==> src/rtl/adder_pipe.sv <==
// Pipelined ripple-carry adder/subtractor: one CHUNK-bit slice summed per stage,
// with the carry registered between stages and valid/ready handshakes on both ends.
module adder_pipe #(
   parameter int WIDTH = 32,
   parameter int CHUNK = 8
) (
   input  logic             clk,
   input  logic             rst,
   input  logic             in_valid,
   output logic             in_ready,
   input  logic [WIDTH-1:0] A,
   input  logic [WIDTH-1:0] B,
   input  logic             C_in,
   input  logic             sub,
   output logic             out_valid,
   input  logic             out_ready,
   output logic [WIDTH-1:0] S,
   output logic             C_out,
   output logic             ovf
);

   localparam int NS  = WIDTH / CHUNK;
   localparam int MSB = WIDTH - 1;

   logic             adv;
   logic [WIDTH-1:0] b_eff;
   logic [NS-1:0]    v_r;
   logic [NS-1:0]    c_r;
   logic [NS-1:0]    sa_r;
   logic [NS-1:0]    sb_r;
   logic [WIDTH-1:0] a_r [NS];
   logic [WIDTH-1:0] b_r [NS];
   logic [WIDTH-1:0] s_r [NS];
   logic [CHUNK:0]   slice_sum [NS];

   // The whole pipeline advances as one; a stalled output freezes every stage.
   assign adv      = !v_r[NS-1] || out_ready;
   assign in_ready = adv;

   always_comb begin
      b_eff        = sub ? ~B : B;
      slice_sum[0] = {1'b0, A[CHUNK-1:0]} + {1'b0, b_eff[CHUNK-1:0]}
                     + {{CHUNK{1'b0}}, C_in};
      for (int k = 1; k < NS; k++) begin
         slice_sum[k] = {1'b0, a_r[k-1][k*CHUNK +: CHUNK]}
                        + {1'b0, b_r[k-1][k*CHUNK +: CHUNK]}
                        + {{CHUNK{1'b0}}, c_r[k-1]};
      end
   end

   always_ff @(posedge clk or posedge rst) begin
      if (rst) begin
         v_r  <= '0;
         c_r  <= '0;
         sa_r <= '0;
         sb_r <= '0;
         for (int k = 0; k < NS; k++) begin
            a_r[k] <= '0;
            b_r[k] <= '0;
            s_r[k] <= '0;
         end
      end else if (adv) begin
         v_r[0]             <= in_valid;
         a_r[0]             <= A;
         b_r[0]             <= b_eff;
         s_r[0]             <= '0;
         s_r[0][CHUNK-1:0]  <= slice_sum[0][CHUNK-1:0];
         c_r[0]             <= slice_sum[0][CHUNK];
         sa_r[0]            <= A[MSB];
         sb_r[0]            <= b_eff[MSB];
         // Completed lower slices ride along; each stage fills in its own slice.
         for (int k = 1; k < NS; k++) begin
            v_r[k]                   <= v_r[k-1];
            a_r[k]                   <= a_r[k-1];
            b_r[k]                   <= b_r[k-1];
            s_r[k]                   <= s_r[k-1];
            s_r[k][k*CHUNK +: CHUNK] <= slice_sum[k][CHUNK-1:0];
            c_r[k]                   <= slice_sum[k][CHUNK];
            sa_r[k]                  <= sa_r[k-1];
            sb_r[k]                  <= sb_r[k-1];
         end
      end
   end

   assign out_valid = v_r[NS-1];
   assign S         = s_r[NS-1];
   assign C_out     = c_r[NS-1];
   assign ovf       = (sa_r[NS-1] == sb_r[NS-1]) && (S[MSB] != sa_r[NS-1]);

endmodule

==> config.mk <==
export PLATFORM = ihp-sg13g2
export DESIGN_NAME = adder_pipe
export DESIGN_NICKNAME = d
export VERILOG_FILES = /design/src/rtl/adder_pipe.sv
export SDC_FILE = /design/constraint.sdc
export NUM_CORES = 1
export LEC_CHECK = 0
export BUFFER_PORTS_ARGS = -buffer_cell sg13g2_buf_4
export CORE_ASPECT_RATIO = 0.6
export CORE_MARGIN = 20
export CORE_UTILIZATION = 50
export CTS_CLUSTER_SIZE = 5
export DETAILED_ROUTE_END_ITERATION = 12
export GPL_TIMING_DRIVEN = 0
export HOLD_SLACK_MARGIN = 0.12
export MAX_ROUTING_LAYER = Metal4
export PLACE_DENSITY = 0.72
export SYNTH_ARGS = -nofsm -noshare
export SYNTH_HDL_FRONTEND = slang
export SYNTH_SLANG_ARGS = --single-unit
==> constraint.sdc <==
create_clock -name clk -period 5.5 [get_ports clk]
set_input_delay 0.825 -clock clk [delete_from_list [all_inputs] [get_ports clk]]
set_output_delay 0.825 -clock clk [all_outputs]
set_load 0.01 [all_outputs]
* Word level (Yosys, flattened, before mapping)
Index checks and enable logic that the tools add are counted.
** Storage, ports and cells
- Bits of input ports :: 70
- Word-level logic and storage cells :: 29
- Register bits after elaboration :: 288
** Operators by class
- Equal/unequal tests :: 2
- Reductions and logical operators :: 3
- Multiplexer cells :: 1
- Bitwise logic cells :: 1
- Add/sub/neg operators :: 8
** Operators by type and width (number)
- $add A8 B8 Y9 :: 4
- $add A9 B1 Y9 :: 4
- $mux W32 :: 1
- $not A32 Y32 :: 1
- $eq A1 B1 Y1 :: 1
- $logic_and A1 B1 Y1 :: 1
- $logic_not A1 Y1 :: 1
- $logic_or A1 B1 Y1 :: 1
- $ne A1 B1 Y1 :: 1

* Depth between registers and ports, before layout
- Depth after elaboration :: 4
- Mapped depth :: 9
- Depth with buffers taken out :: 7

* Least setup slack after synthesis
No wires, ideal clock.
- Kind :: in2out
- Start point :: in out_ready
- End point :: out in_ready
- Path slack :: 3.420 ns
- Required time :: 4.675 ns
- Arrival :: 1.255 ns
- Cell stages on the path :: 4
- Path through :: nor2b_1 -> inv_1 -> buf_1 -> buf_1
** On the way
- Cells in the longest elaborated chain, start to end :: 1
** RTL lines
- start, declared :: RTL line 16 : input logic out_ready,
- $logic_or A1 B1 Y1 :: RTL line 37 : assign adv = !v_r[NS-1] || out_ready;
- end, declared :: RTL line 10 : output logic in_ready,
Every way passes these cells.

* Final worst setup path
Ends and elaborated chain as after synthesis.

==> flow_summary_export.csv <==
group,metric,value,unit
yosys,syn_inst,836,
placement,port_buffers,98,
setup_path,timing.reg2reg.worst_path_depth,9,
routing,post_drt_via_cell_ratio,6.123,
timing,timing.final.ws_setup,2.870,ns
yosys,syn-mean-instance-area,19.80,µm²
routing,dr_total_vias,6472,
power_and_ir_drop,power_frac_comb,0.265,
clocking,post_cts_resize_count,0,
setup_path,critPathMaxFanout,8,
grt,grt_usage,0.1197,
power_and_ir_drop,swShare,0.2412,
outcome,status,"finished, violations left",
clocking,cts-htree-levels,5,
yosys,ys_ff_latch,186,
cells_and_area,area.growth.synth_to_final,20.86,%
outcome,failed_checks,"max-fanout violations",
placement,dpl-instance-area,18470,µm²
routing,drt_first_pass_iters,4,
cells_and_area,diodes,0,
timing,setup_viol,0,
yosys,synth.yosys.seq_area_share,0.5506,
clocking,cts_post_setup_buffers_inserted,0,
timing,finalCritPeriodShare,0.4782,
floorplanning,placeableCoreArea,31880,µm²
timing,timing_max_transition_violations_final,0,
floorplanning,floorplan.rows,36,
grt,grt_max_degree,17,
floorplanning,tapCellCount,0,
power_and_ir_drop,p_sw,1381,µW
setup_path,worst_setup_path_start_kind,"input pin",
power_and_ir_drop,part_of_the_total_power_dissipated_in_the_clock_network,0.226,
cells_and_area,num-nets-final,1123,
clocking,cts-buffers-inserted,49,
flow_run,maxCapViolCount,0,
yosys,synthDominantCellAreaShare,0.5506,
power_and_ir_drop,portion_of_total_power_attributed_to_sequential_cells,0.509,
timing,final.min_clock_period,2.630,ns
setup_path,critical-path-slowest-cell,"buf_1",
timing,fin_tns_setup,0,ns
yosys,ys.warnings.count,1,
timing,fmax,380.2,MHz
power_and_ir_drop,p_per_area,286.2,nW/µm²
clocking,clockBufferDepth,3,
grt,first_global_vias,7031,
floorplanning,vert_die_dim,180.9,µm
routing,total_wire_length,32.44,mm
power_and_ir_drop,peakVddDrop,5.513,mV
setup_path,critical_path_arrival,1.81,ns
cells_and_area,drive_above_1_share,0.1542,
cells_and_area,num-fill-cells,1517,
yosys,syn_area,16550,µm²
power_and_ir_drop,p_int,4343,µW
setup_path,critical_path_capture_point_type,"output pin",
timing,fin_worst_skew,0.01078,ns
placement,pre_cts_slack,2.844,ns
setup_path,max_stage_delay,0.25,ns
setup_path,cp_common_cell,"buf_1",
yosys,syn_nets,906,
setup_path,critPathTopFamily,"buffers and inverters",
timing,pins_over_their_fanout_limit,1,
cells_and_area,design_area,20000,µm²
yosys,netlist.top_cell.by_area,"dfrbpq_1",
yosys,yosys-top-cells-area,"dfrbpq_1 (55%), mux2_1 (14%), xnor2_1 (5.4%)",
grt,wire_length_of_the_first_global_routing_pass,49.69,mm
clocking,path_clk_slew,0.03,ns
clocking,clock_tree_root_buffer_cell,"buf_8",
min_path,holdPathStages,2,
timing,rsz0062_at_grt,"false",
yosys,ys_dominant_reg_cell,"dfrbpq_1",
setup_path,cp.buffers_inverters,6,
routing,drt.antenna.violating_nets,0,
placement,gpl.final_weighted_congestion,0.6211,
power_and_ir_drop,p_total,5725,µW
timing,max-slew-margin-rel,0.8628,
setup_path,cp_data_required_time,4.68,ns
routing,remaining_drc_errors,0,
floorplanning,die-area,49730,µm²
power_and_ir_drop,leakagePower,0.9061,µW
min_path,hold_path.class,"flop to flop",
routing,wire_per_inst,30.69,µm
setup_path,path_class,"input pin to output pin",
clocking,clock_latency,0.37,ns
clocking,clkSinkCount,186,
timing,timing_worst_slew_pin_value,0.3440,ns
floorplanning,starting_density,0.5192,
floorplanning,floorplan.io_pins,106,
grt,grt_remaining_overflow,0,
clocking,tritoncts,"built",
setup_path,critical_path.cell_chain,"buf_4 -> nor2b_1 -> inv_1 -> buf_1 -> buf_1 -> buf_1 -> buf_4",
setup_path,cp_num_cells,7,
clocking,post_cts_hold_buffer_count,0,
floorplanning,die_w,274.9,µm
yosys,yosysUniqueCellTypes,29,
routing,drt_iter0_drc,298,
placement,hpwlAfterDp,25.34,mm
timing,timing.final.hold_violations,0,
grt,grt_antenna_before_repair,0,
cells in the mapped netlist (5+ instances only):
cell type	number
nand3_1	16
a221oi_1	9
nand4_1	5
or2_1	8
nor2_1	45
buf_1	68
o21ai_1	66
mux2_1	126
nand2_1	76
xor2_1	25
inv_1	12
dfrbpq_1	186
nor2b_1	8
a21o_1	12
and2_1	14
a21oi_1	28
xnor2_1	61
buf_8	8
nand2b_1	13
a22oi_1	15
nor3_1	14
registers in the layout, indices dropped and copies added (netlist names):
| signal | flops |
|---|---|
| sb_r | 4 |
| sa_r | 4 |
| s_r | 48 |
| b_r | 45 |
| S | 32 |
| a_r | 45 |
| v_r | 4 |
| c_r | 4 |
path summary, 6_finish.rpt:
kind | slack, ns | endpoint | from
hold reg to reg | 0.28 | b_r[123] | b_r[123]
setup / recovery | 2.87 | in_ready | out_ready
hold / removal | 0.28 | b_r[123] | b_r[123]
setup reg to reg | 3.67 | s_r[48] | v_r[3]
max in group asynchronous | 4.00 | a_r[90] | rst
min in group asynchronous | 0.86 | s_r[52] | rst
layout by cell type, fill, tap and decap left out, types with 2 or more instances in the layout:
cell      synthesis  layout
nand3b_1          4       4
nor3_1           14      14
buf_4             0      98
buf_1            68     136
nand2b_1         13      13
nor4_1            4       4
buf_16            0      16
buf_2             4       4
a21o_1           12      12
buf_8             8      41
nor2b_1           8       8
nor2_1           45      45
nand4_1           5       5
inv_1            12      18
xnor2_1          61      61
mux2_1          126     126
a22oi_1          15      15
a21oi_1          28      28
nor4_2            2       2
or2_1             8       8
o21ai_1          66      66
dfrbpq_1        186     186
xor2_1           25      25
nand2_1          76      76
and2_1           14      14
nand3_1          16      16
and3_1            4       4
a221oi_1          9       9
layout make-up:
cell class | count | area [µm²] | share of cell area
Inverter | 13 | 72.58 | 0.003628
Clock inverter | 6 | 32.66 | 0.001633
Multi-Input combinational cell | 557 | 6646 | 0.3323
Clock buffer | 49 | 1504 | 0.07520
Buffer | 80 | 718.5 | 0.03592
Sequential cell | 186 | 9112 | 0.4556
Timing Repair Buffer | 166 | 1916 | 0.09579
tightest hold or removal path, stage by stage (launching register included):
cell and delay (ns):
dfrbpq_1 0.17, nand2_1 0.03, o21ai_1 0.04
through the flow:
stage / hold slack (ns) / util / cells
final: 0.2790 / 0.6275 / 1057
after global routing: 0.2922 / 0.6275 / 1057
after CTS: 0.2827 / 0.6275 / 1057
after detailed placement: 0.2753 / 0.5793 / 1002
after global placement: 0.2714 / 0.5638 / 934
after floorplan: 0.2603 / - / 836
kinds of logic after synthesis:
kind of cell              share of synthesized area
AOI/OAI and AO/OA                           0.07935
xor gates and xnor gates                    0.07543
buffers and inverters                       0.04780
DFF                                          0.5506
muxes                                        0.1381
and+or+nand+nor                              0.1087
power groups by stage:
stage                     combinational [µW]  sequential, µW  clock, µW
after global placement                  1440            2950          0
final                                   1520            2910       1290
after global routing                    1660            2970       1360
after CTS                               1520            2920       1300
after floorplan                         1060            2860          0
after detailed placement                1510            2930          0
metal layers:
metal	routed length, µm	vias to the layer above	GRT usage
Metal1	-	3436	-
Metal2	16210	2952	0.1959
Metal3	15660	84	0.1526
Metal4	564	0	0.001557
Metal5	0	-	-
Power figures use the tool's default switching activity.
